==> src/rtl/voice_cmd_pkg.sv <==
`default_nettype none
// ============================================================================
//  Module   : voice_cmd_pkg
//  Purpose  : Shared types and constants for the voice command transmitter:
//             FSM state encoding, command codes and frame geometry.
//  Revision : 1.0  initial release
// ============================================================================
package voice_cmd_pkg;

    // Transmitter FSM states, explicitly encoded on 3 bits
    typedef enum logic [2:0] {
        S_IDLE   = 3'd0,
        S_START  = 3'd1,
        S_DATA   = 3'd2,
        S_PARITY = 3'd3,
        S_STOP   = 3'd4,
        S_GAP    = 3'd5
    } state_t;

    // Command codes carried in the two data bits
    localparam logic [1:0] CMD_OFF    = 2'b00;
    localparam logic [1:0] CMD_ON     = 2'b01;
    localparam logic [1:0] CMD_DIM    = 2'b10;
    localparam logic [1:0] CMD_STATUS = 2'b11;

    // Serial bits per frame: start, data1, data0, parity, stop
    localparam int FRAME_BITS = 5;

    // Even parity over the two data bits
    function automatic logic even_parity(input logic [1:0] code);
        return code[1] ^ code[0];
    endfunction

endpackage
`default_nettype wire

==> src/rtl/voice_bit_timer.sv <==
`default_nettype none
// ============================================================================
//  Module   : voice_bit_timer
//  Purpose  : Loadable down-counter that stops at zero. Terminal count is
//             flagged while the count sits at zero, so loading N-1 gives a
//             span of N cycles ending on the terminal-count cycle.
//  Revision : 1.0  initial release
// ============================================================================
module voice_bit_timer #(
    parameter int WIDTH = 8
) (
    input  logic             clk,
    input  logic             rst,
    input  logic             load_i,
    input  logic [WIDTH-1:0] load_value_i,
    output logic [WIDTH-1:0] count_o,
    output logic             tc_o
);

    logic [WIDTH-1:0] count_q;

    // Reload on request, otherwise count down and park at zero
    always_ff @(posedge clk) begin
        if (rst) begin
            count_q <= '0;
        end else if (load_i) begin
            count_q <= load_value_i;
        end else if (count_q != '0) begin
            count_q <= count_q - WIDTH'(1);
        end
    end

    assign count_o = count_q;
    assign tc_o    = (count_q == '0);

endmodule
`default_nettype wire

==> src/rtl/voice_command_tx.sv <==
`default_nettype none
// ============================================================================
//  Module   : voice_command_tx
//  Purpose  : Serialises a 2-bit voice command as start/data1/data0/parity/
//             stop, each bit held BIT_CYCLES clocks, followed by GAP_CYCLES
//             forced idle-low clocks before the next command is accepted.
//  Revision : 1.0  initial release
// ============================================================================
module voice_command_tx
    import voice_cmd_pkg::*;
#(
    parameter int BIT_CYCLES = 4,
    parameter int GAP_CYCLES = 2
) (
    input  logic       clk,
    input  logic       rst,
    input  logic       cmd_valid,
    input  logic [1:0] cmd_code,
    output logic       cmd_ready,
    output logic       voice_command,
    output logic       busy,
    output logic       frame_done
);

    localparam logic [7:0] C_BIT_LOAD = 8'(BIT_CYCLES - 1);
    localparam logic [7:0] C_GAP_LOAD = 8'(GAP_CYCLES - 1);

    state_t     state_q;
    logic [1:0] shift_q;
    logic       parity_q;
    logic       bit_idx_q;
    logic       voice_command_q;
    logic       busy_q;
    logic       frame_done_q;

    logic       w_accept;
    logic       w_load;
    logic [7:0] w_load_value;
    logic [7:0] w_count;
    logic       w_tc;

    // Ready depends on state alone so a producer cannot form a loop through it
    assign cmd_ready = (state_q == S_IDLE);
    assign w_accept  = cmd_ready & cmd_valid;

    // Timer is reloaded when a frame starts and at the end of every bit;
    // the STOP->GAP hand-off loads the gap length instead of a bit length.
    assign w_load       = w_accept | ((state_q != S_IDLE) & (state_q != S_GAP) & w_tc);
    assign w_load_value = (state_q == S_STOP) ? C_GAP_LOAD : C_BIT_LOAD;

    voice_bit_timer #(
        .WIDTH (8)
    ) u_timer (
        .clk          (clk),
        .rst          (rst),
        .load_i       (w_load),
        .load_value_i (w_load_value),
        .count_o      (w_count),
        .tc_o         (w_tc)
    );

    // Frame sequencer; all outputs are registered alongside the state
    always_ff @(posedge clk) begin
        if (rst) begin
            state_q         <= S_IDLE;
            shift_q         <= 2'b00;
            parity_q        <= 1'b0;
            bit_idx_q       <= 1'b0;
            voice_command_q <= 1'b0;
            busy_q          <= 1'b0;
            frame_done_q    <= 1'b0;
        end else begin
            // Pulse lands on the final STOP cycle (count reaches zero next)
            frame_done_q <= (state_q == S_STOP) && (w_count == 8'd1);
            case (state_q)
                S_IDLE: begin
                    if (cmd_valid) begin
                        state_q         <= S_START;
                        shift_q         <= cmd_code;
                        parity_q        <= even_parity(cmd_code);
                        bit_idx_q       <= 1'b0;
                        voice_command_q <= 1'b1;
                        busy_q          <= 1'b1;
                    end
                end
                S_START: begin
                    if (w_tc) begin
                        state_q         <= S_DATA;
                        voice_command_q <= shift_q[1];
                    end
                end
                S_DATA: begin
                    if (w_tc) begin
                        if (!bit_idx_q) begin
                            bit_idx_q       <= 1'b1;
                            shift_q         <= {shift_q[0], 1'b0};
                            voice_command_q <= shift_q[0];
                        end else begin
                            bit_idx_q       <= 1'b0;
                            state_q         <= S_PARITY;
                            voice_command_q <= parity_q;
                        end
                    end
                end
                S_PARITY: begin
                    if (w_tc) begin
                        state_q         <= S_STOP;
                        voice_command_q <= 1'b0;
                    end
                end
                S_STOP: begin
                    if (w_tc) begin
                        state_q         <= S_GAP;
                        voice_command_q <= 1'b0;
                    end
                end
                S_GAP: begin
                    if (w_tc) begin
                        state_q <= S_IDLE;
                        busy_q  <= 1'b0;
                    end
                end
                default: begin
                    state_q         <= S_IDLE;
                    voice_command_q <= 1'b0;
                    busy_q          <= 1'b0;
                end
            endcase
        end
    end

    assign voice_command = voice_command_q;
    assign busy          = busy_q;
    assign frame_done    = frame_done_q;

endmodule
`default_nettype wire
==> config.mk <==
export PLATFORM = asap7
export DESIGN_NAME = voice_command_tx
export DESIGN_NICKNAME = d
export VERILOG_FILES = /design/src/rtl/voice_cmd_pkg.sv /design/src/rtl/voice_bit_timer.sv /design/src/rtl/voice_command_tx.sv
export SDC_FILE = /design/constraint.sdc
export NUM_CORES = 1
export LEC_CHECK = 0
export BUFFER_PORTS_ARGS = -buffer_cell BUFx2_ASAP7_75t_R
export CAP_MARGIN = 20
export CELL_PAD_IN_SITES_DETAIL_PLACEMENT = 1
export CELL_PAD_IN_SITES_GLOBAL_PLACEMENT = 1
export CORE_AREA = 1 1 6.8 7
export CORNER = BC
export DETAILED_ROUTE_END_ITERATION = 12
export DIE_AREA = 0 0 7.8 8
export GPL_ROUTABILITY_DRIVEN = 0
export PLACE_DENSITY_LB_ADDON = 0.08
export SETUP_SLACK_MARGIN = 10.0
export SYNTH_ARGS = -nofsm -noshare
export SYNTH_HDL_FRONTEND = slang
export SYNTH_SLANG_ARGS = --single-unit
==> constraint.sdc <==
# times in ps, capacitances in fF
create_clock -name clk -period 290 [get_ports clk]
set_input_delay 72.5 -clock clk [delete_from_list [all_inputs] [get_ports clk]]
set_output_delay 72.5 -clock clk [all_outputs]
set_load 5 [all_outputs]
==> results of run 1 <==
cell usage after synthesis:
cell      count  share of area [%]
DFFHQNx1     18                 33
INVx1        15                4.1
AO21x1        8                4.4
AND2x2        7                3.8
AND3x1        7                3.8
OA211x2       7                5.1
NOR2x1        6                3.3
AND4x1        5                3.2
AOI211x1      5                5.5
AOI21x1       5                3.6
NAND2x1       5                2.7
OA21x2        5                3.2
AO32x1        3                2.2
BUFx2         3                1.4
BUFx6f        3                2.7
OR2x2         3                1.6
OR4x1         3                1.9
AND5x1        2                1.5
NAND3x1       2                2.0
OAI21x1       2                1.5
OR3x1         2                1.1
AND4x2        1               0.73
AO31x2        1                1.5
AOI221x1      1                1.3
BUFx3         1               0.55
BUFx4f        1               0.73
NOR3x1        1                1.0
OR5x1         1               0.73
XNOR2x2       1                1.0
XOR2x2        1                1.0
sequential cells by signal, summed over array words and instances, names as in the netlist:
signal and count:
u_timer.count_o 8, state_q 3, shift_q 2, bit_idx_q 1, busy 1, frame_done 1, parity_q 1, voice_command 1
per-layer routing:
layer  up-vias  global-route usage, %  share of wire, %
M3          32                  12.36                50
M2         647                  13.32                43
M4          11                  1.558               3.3
M5           0                  2.715               3.0
M6           0                      0                 0
M1         458                      -                 -
M7           -                      0                 0
layout make-up:
cell class,count,area [um^2],share of cell area [%]
inverter,15,0.6561,3.782
tap,42,1.225,7.059
clock buffer,4,0.3353,1.933
multi-input combinational,84,9.215,53.11
timing repair buffer,9,0.6707,3.866
sequential,18,5.249,30.25
cells by family after synthesis:
logic type             after synthesis
AO/OA/AOI/OAI                       37
flip-flops                          18
buffers and inverters               23
XOR/XNOR                             2
AND/OR/NAND/NOR                     45
stage by stage:
| step | power [W] | hold slack [ps] | cell area [um^2] | setup slack (ps) |
|---|---|---|---|---|
| global route | 0.0004798 | 37.54 | 17.35 | 43.61 |
| finish | 0.0004648 | 34.90 | 17.35 | 49.05 |
| detailed placement | 0.0004135 | 33.95 | 17.01 | 83.18 |
| CTS | 0.0004655 | 34.78 | 17.35 | 50.36 |
| global placement | 0.0004110 | 33.64 | 17.01 | 86.32 |
| floorplan | 0.0003959 | 32.84 | 15.98 | 109.2 |
power by group:
part	internal (W)	switching [W]
Combinational	0.000109	0.000134
Clock	0.0000224	0.0000317
Sequential	0.000132	0.0000359
Total	0.000263	0.000202
worst max-delay path by stage:
stage / startpoint / to / slack, ps
floorplan: cmd_valid / shift_q[1] / 109
global placement: cmd_valid / shift_q[1] / 86
detailed placement: cmd_valid / shift_q[1] / 83
CTS: state_q[0] / cmd_ready / 50
global route: state_q[0] / cmd_ready / 44
finish: state_q[0] / cmd_ready / 49
worst max-delay path: stages, from the launching register on:
cell and delay (ps):
DFFHQNx1 76, AND3x1 33, BUFx2 23
layout by cell type, fill, tap and decap left out, drive strengths merged, types with 3 or more instances in the layout:
cell type	count
AND2	7
AND3	7
AND4	6
AO21	8
AO32	3
AOI21	5
AOI211	5
BUF	13
DFFHQN	18
INV	15
NAND2	5
NOR2	6
OA21	5
OA211	7
OR2	3
OR4	3
==> reports/summary.txt, run 1 <==
Diodes inserted: 0
DR WL/cell: 1.756 um
Worst min-delay path startpoint: u_timer.count_o[7]
Worst ir drop on vdd: 12300 uV
Clk sinks: 18
DR DRC count: 0
Post-route ant nets: 0
Utilization after layout: 53.46%
Synth cell types: 30
Routed wl M4: 10 um
Worst hold path depth: 1
CTS max path bufs: 2
Max Cap Viol: 0
Filler cells: 248
Worst Hold Path EP: u_timer.count_o[7]
WP data required: 218 ps
Top Ports: 9
RR Endpoint: state_q[0]
Initial core utilization: 49.24%
Xor-xnor portion of the synthesized cell area: 2.007%
Number of synthesized register bits: 18
Die W: 7.800 um
Hold Buf Count CTS: 0
Via density: 6.674
1st-iter DRT viols: 26
Crit Path Class: register to primary output
Clock slew at reported path FFs: 25 ps
Number of CTS-inserted buffers: 3
CTS H-tree depth: 1
Setup crit end kind: primary output
Post-layout min period: 241.0 ps
Post-synthesis compound-gate area fraction: 28.19%
First-pass GRT wire length: 487 um
TritonCTS clock tree: built
DRT Wirelength: 302 um
Largest net degree at the start of global routing: 17
Syn nets: 130
Worst r2r src: u_timer.count_o[4]
Simple-gate portion of the synthesized area: 27.46%
Post-CTS Resized: 0
TNS Setup: 0 ps
CP arrival: 168 ps
Tot GR Track Use: 6.137%
Die ar.: 62.40 um^2
Finish-stage setup viols: 0
Non-Filler Instances: 172
Least-Margin Pin Slew: 87.08 ps
Fin nets: 136
Cell count after synthesis: 125
# rows: 21
Drt first pass iters: 2
Post-CTS Setup Bufs: 0
Tcrit/Tclk final: 83.09%
Reg2reg path depth: 4
Flop2flop setup slack: 89 ps
Core ar.: 32.46 um^2
Final HPWL DP: 218.3 um
Vias in the first global route: 1051
Post-Syn Area per Cell: 0.1278 um^2
Share of layout cells above drive strength 1: 30.00%
Placed Cells incl. Taps: 168
Fin. max-slew vios: 0
P per Cell Area: 26790 nW/um^2
Clock root buffer: BUFx2
Leakage power: 9.884 nW
Main combinational cell family by area after synthesis: compound AO/OA/AOI/OAI gates
Skew-Pair Late Insertion Delay: 34 ps
M3 WL: 150 um
I/O Buffers: 8
Seq/Total Area, Yosys: 32.85%
Hold Vio Cnt, Final: 0
Post-synthesis adder-cell area fraction: 0%
Synthesized cell area: 15.98 um^2
HP Class: register to register
Max frequency: 4150 MHz
CP Launch Type: register
Worst slew margin: 72.79%
Synth Warn #: 1
Worst clock skew: 2.405 ps
Vias: 1148
Status: complete, no violations
Die height: 8 um
Remaining Overflow, GRT: 0
Synth-to-Final Area Change: 8.574%
Worst Path Max Fanout: 16
RSZ-0062 raised after global routing: no
M2 Wirelength: 130 um
No activity file was read; power rests on OpenSTA's default activity.
==> run 2, diff against run 1 <==
Settings changed: CORE_AREA 1 1 6.8 7 to 1 1 7.3 7.5, DIE_AREA 0 0 7.8 8 to 0 0 8.3 8.5.
Clock period 290 ps to 214 ps, I/O delays scaled along.
==> run 2 against run 1 <==
- final area increased by 7.0%
- total power is 41% higher
- flip-flop and latch count did not move
- sequential share of layout area down 1.7 points
- critical endpoint unchanged
==> reports/summary.txt, run 2 (synthesis gave the netlist of run 1 again) <==
Clock slew at reported path FFs: 25 ps (about the same)
Skew-Pair Late Insertion Delay: 34 ps (about the same)
TNS Setup: 0 ps (unchanged)
Commonest cells after routing, fill and taps aside: 15 x INVx1, 15 x DFFHQNx1, 13 x BUFx3
Delay-heaviest family, CP: flip-flops
Int Pwr: 0.0003804 W (+45%)
WP data required: 161 ps (-57 ps)
Largest register FFs: 8 (unchanged)
RR Endpoint: state_q[0]
Worst Path Max Fanout: 11 (-5)
P per Cell Area: 35220 nW/um^2 (+31%)
Register share of total power: 31.7% (-4.4 points)
Finish-stage setup viols: 0 (unchanged)
TritonCTS clock tree: built
Die W: 8.300 um (+6.4%)
Sw Share: 41.81% (-1.6 points)
Post-route ant nets: 0 (unchanged)
1st-iter DRT viols: 26 (unchanged)
CP arrival: 146 ps (-23 ps)
Hold Vio Cnt, Final: 0 (unchanged)
Tcrit/Tclk final: 92.99%
Diodes inserted: 0 (unchanged)
Number of CTS-inserted buffers: 3 (unchanged)
Top Ports: 9 (unchanged)
Final HPWL DP: 220.7 um (+1.1%)
Worst hold path depth: 2 (+1)
Worst slew margin: 83.64% (+11 points)
CP max stage cell: DFFHQNx2
Fin. max-slew vios: 0 (unchanged)
M2 Wirelength: 133 um (+2.3%)
CTS H-tree depth: 1 (unchanged)
Hold Buf Count CTS: 0 (unchanged)
Worst min-delay path startpoint: cmd_code[0]
Worst Hold Path EP: shift_q[0]
Clk sinks: 18 (unchanged)
Least-Margin Pin Slew: 52.37 ps (-34.71 ps)
Die ar.: 70.55 um^2 (+13%)
Utilization after layout: 47.71% (-5.7 points)
Worst r2r src: u_timer.count_o[2]
Crit Path Class: register to primary output
Flop2flop setup slack: 32 ps (-57 ps)
Tot GR Track Use: 5.714% (-0.42 points)
DR WL/cell: 1.585 um (-9.7%)
Part of the power in combinational logic: 57.2% (+4.9 points)
Max frequency: 5025 MHz
Clock root buffer: BUFx2
Worst Path Buf+Inv: 1 (unchanged)
Max Used Layer: M5
Worst ir drop on vdd: 7634 uV (-38%)
HP Class: input pin to register
Reg2reg path depth: 4 (unchanged)
Die height: 8.500 um (+6.3%)
Core ar.: 38.90 um^2 (+20%)
I/O Buffers: 8 (unchanged)
Remaining Overflow, GRT: 0 (unchanged)
Drt first pass iters: 3 (+1)
Non-Filler Instances: 188 (+9.3%)
CTS max path bufs: 2 (unchanged)
# rows: 23 (+9.5%)
Post-layout min period: 199.0 ps
Setup crit end kind: primary output
CP Launch Type: register
Max Cap Viol: 0 (unchanged)
Placed Cells incl. Taps: 179 (+6.5%)
Crit path largest cell delay: 58 ps (-18 ps)
Share of layout cells above drive strength 1: 38.03% (+8.0 points)
Fin nets: 148 (+8.8%)
CP cell instances: AND3x1, BUFx2
Vias: 1138 (-0.87%)
Largest net degree at the start of global routing: 15 (-2)
Status: complete, no violations
Routed wl M4: 14 um (+40%)
Via density: 6.053 (-9.3%)
DRT Wirelength: 298 um (-1.3%)
Clock group share of total power: 11.1% (-0.5 points)
Synth-to-Final Area Change: 16.15%
DR DRC count: 0 (unchanged)
First-pass GRT wire length: 508 um (+4.3%)
M3 WL: 146 um (-2.7%)
Leakage power: 11.43 nW (+16%)
Switching power: 0.0002733 W (+35%)
RSZ-0062 raised after global routing: no
Worst clock skew: 2.633 ps (+0.2276 ps)
Initial core utilization: 41.08% (-8.2 points)
Vias in the first global route: 1165 (+11%)
[run 2: changes by cell type in the layout (fill, tap and decap cells not counted), sizes merged]
cell	previous run	this run
BUF	13	25
[run 2: metrics by stage]
stage / worst slack (ps) / hold slack, ps / instance area, um^2 / power [W]
floorplan: 35.00 / 32.84 / 15.98 / 0.0005365
global placement: 32.38 / 33.82 / 17.74 / 0.0005777
detailed placement: 30.01 / 34.29 / 17.74 / 0.0005802
CTS: 10.30 / 34.09 / 18.21 / 0.0006550
global route: 12.59 / 33.38 / 18.56 / 0.0006802
finish: 15.00 / 34.23 / 18.56 / 0.0006537
[run 2: power by group through the flow]
stage | sequential (W) | clock (W) | combinational [W]
3_3_place_gp | 0.000222 | 0 | 0.000356
6_report | 0.000207 | 0.0000727 | 0.000374
3_5_place_dp | 0.000223 | 0 | 0.000357
2_1_floorplan | 0.000214 | 0 | 0.000322
4_1_cts | 0.000208 | 0.0000740 | 0.000373
5_1_grt | 0.000209 | 0.0000782 | 0.000393
[run 2: routing by layer]
layer | vias up | global-route usage [%]
M1 | 482 | -
M2 | 626 | 13.37
M3 | 25 | 11.37
M4 | 5 | 1.489
M5 | 0 | 1.473
M6 | 0 | 0
M7 | - | 0
[run 2: worst max path at each step]
stage	from	to	slack (ps)	depth (start not counted)
finish	state_q[1]	cmd_ready	15	2
global route	state_q[1]	cmd_ready	13	2
CTS	state_q[2]	cmd_ready	10	2
detailed placement	u_timer.count_o[2]	state_q[0]	30	4
floorplan	u_timer.count_o[0]	u_timer.count_o[6]	35	5
global placement	u_timer.count_o[2]	state_q[0]	32	4
[run 2: final cells by class]
class | count | area (um^2)
clock buffer | 4 | 0.3353
timing repair buffer | 21 | 1.720
sequential | 18 | 5.293
inverter | 15 | 0.6561
multi-input combinational | 84 | 9.215
tap | 46 | 1.341
fill | 265 | 20.34
[run 2: what timing repair did]
action,in CTS,in global routing
pin swaps,0,0
setup endpoints to repair,1,1
setup buffers,1,4
resized for setup,3,0
==> run 3, diff against run 2 <==
Settings changed: PLACE_DENSITY_LB_ADDON 0.08 to 0.1.
==> run 3 against run 2 <==
- worst hold slack got worse by 0.75 ps
- clock power barely moved
- flip-flop and latch count did not move
- non-clock buffer count fell by 3
- wire length rose by 2.7%
- critical endpoint unchanged
- die area did not move
- largest power group unchanged
==> reports/summary.txt, run 3 (synthesis gave the netlist of run 1 again) <==
Status: complete, no violations
TritonCTS clock tree: built
# rows: 23 (unchanged)
Sw Share: 41.98% (+0.17 points)
Max frequency: 5019 MHz (-0.11%)
DRT Wirelength: 306 um (+2.7%)
M3 WL: 156 um (+6.8%)
Vias: 1142 (+0.35%)
Worst r2r src: u_timer.count_o[2]
Die W: 8.300 um (unchanged)
Finish-stage setup viols: 0 (unchanged)
DR DRC count: 0 (unchanged)
DR WL/cell: 1.654 um (+4.3%)
RR Endpoint: state_q[0]
Footprint of the multi-input gates: 9.215 um^2 (unchanged)
Initial core utilization: 41.08% (unchanged)
CTS max path bufs: 2 (unchanged)
Cell area after layout: 18.30 um^2 (-1.4%)
Number of CTS-inserted buffers: 3 (unchanged)
1st-iter DRT viols: 22 (-15%)
Flop2flop setup slack: 35 ps (+3 ps)
Synth-to-Final Area Change: 14.51%
Dpl cell area: 17.74 um^2 (unchanged)
Reg2reg path depth: 4 (unchanged)
M2 Wirelength: 127 um (-4.5%)
TNS Setup: 0 ps (unchanged)
Top Ports: 9 (unchanged)
CP arrival: 146 ps (about the same)
Final HPWL DP: 230.3 um (+4.3%)
Remaining Overflow, GRT: 0 (unchanged)
Critical Path Start: state_q[1]
Register share of total power: 31.7% (about the same)
Largest net degree at the start of global routing: 15 (unchanged)
Worst Path Max Fanout: 11 (unchanged)
Setup crit end kind: primary output
WP data required: 161 ps (about the same)
Hold Buf Count CTS: 0 (unchanged)
Worst clock skew: 3.484 ps (+0.8509 ps)
Filler cells: 276 (+4.2%)
Skew-Pair Late Insertion Delay: 34 ps (about the same)
Fin nets: 145 (-2.0%)
CTS H-tree depth: 1 (unchanged)
Post-layout min period: 199.2 ps (+0.2269 ps)
Fin Hold WS: 33.47 ps (-0.7529 ps)
Hold Vio Cnt, Final: 0 (unchanged)
Routed wl M4: 16 um (+14%)
Least-Margin Pin Slew: 52.86 ps (+0.4897 ps)
Clock slew at reported path FFs: 26 ps (about the same)
Fin. max-slew vios: 0 (unchanged)
Die height: 8.500 um (unchanged)
Setup crit end: cmd_ready
Switching power: 0.0002742 W (+0.31%)
I/O Buffers: 8 (unchanged)
Via density: 6.173 (+2.0%)
P per Cell Area: 35690 nW/um^2 (+1.3%)
Commonest cells after routing, fill and taps aside: 15 x INVx1, 15 x DFFHQNx1, 11 x BUFx2
Diodes inserted: 0 (unchanged)
Clock root buffer: BUFx2
Clock group share of total power: 11.1% (about the same)
Share of layout cells above drive strength 1: 36.69% (-1.3 points)
Leakage power: 10.97 nW (-4.0%)
Part of the power in combinational logic: 57.2% (about the same)
Tcrit/Tclk final: 93.10% (+0.11 points)
CP Launch Type: register
Tot GR Track Use: 5.884% (+0.17 points)
Worst ir drop on vdd: 6430 uV (-16%)
Vias in the first global route: 1112 (-4.5%)
Die ar.: 70.55 um^2 (unchanged)
Setup ws final: 14.78 ps (-0.2269 ps)
Worst slew margin: 83.48% (-0.15 points)
Drt first pass iters: 2 (-1)
Placement Setup Slack: 31.16 ps (+1.154 ps)
Clk sinks: 18 (unchanged)
RSZ-0062 raised after global routing: no
Crit Path Class: register to primary output
Max Cap Viol: 0 (unchanged)
Largest register FFs: 8 (unchanged)
HP Class: input pin to register
First-pass GRT wire length: 506 um (-0.39%)
FF/Latch Area: 5.293 um^2 (unchanged)
Power, Total: 0.0006530 W (-0.11%)
Core ar.: 38.90 um^2 (unchanged)
Post-route ant nets: 0 (unchanged)
Int Pwr: 0.0003788 W (-0.41%)
==> run 3: layout make-up <==
cell class,count,area share (%)
multi-input combinational,84,50.36
clock buffer,4,1.833
tap,46,7.331
inverter,15,3.586
sequential,18,28.92
timing repair buffer,18,7.968
==> run 3: metrics by stage <==
stage | utilization (%) | std cells
4_1_cts | 47.04 | 185
3_3_place_gp | 45.61 | 179
3_5_place_dp | 45.61 | 179
6_report | 47.04 | 185
2_1_floorplan | - | 125
5_1_grt | 47.04 | 185
==> run 3: worst max-delay path: stages (launching register included) <==
cell      delay, ps
DFFHQNx2         59
AND3x1           29
BUFx2            22
==> run 3: layer usage <==
metal,track usage [%],share of wire (%),vias to the layer above
M1,-,-,476
M7,0,0,-
M6,0,0,0
M2,12.95,42,632
M5,1.922,2.0,0
M3,11.93,51,26
M4,1.787,5.2,8
==> run 3: how the worst min path moves through the flow <==
| stage | endpoint | slack (ps) | depth (start not counted) | start |
|---|---|---|---|---|
| global route | shift_q[0] | 33 | 2 | cmd_code[0] |
| global placement | u_timer.count_o[7] | 34 | 1 | u_timer.count_o[7] |
| CTS | shift_q[0] | 33 | 2 | cmd_code[0] |
| finish | shift_q[0] | 33 | 2 | cmd_code[0] |
| detailed placement | u_timer.count_o[7] | 35 | 1 | u_timer.count_o[7] |
| floorplan | u_timer.count_o[7] | 33 | 1 | u_timer.count_o[7] |
==> run 3: power by group through the flow <==
stage,combinational [W],sequential (W),clock (W)
2_1_floorplan,0.000322,0.000214,0
3_3_place_gp,0.000355,0.000222,0
3_5_place_dp,0.000357,0.000222,0
4_1_cts,0.000375,0.000207,0.0000746
5_1_grt,0.000392,0.000209,0.0000792
6_report,0.000373,0.000207,0.0000728
==> run 3: repair_timing <==
item,in CTS,in global routing
gates resized for setup,3,0
setup buffers,2,0
setup endpoints to repair,1,0
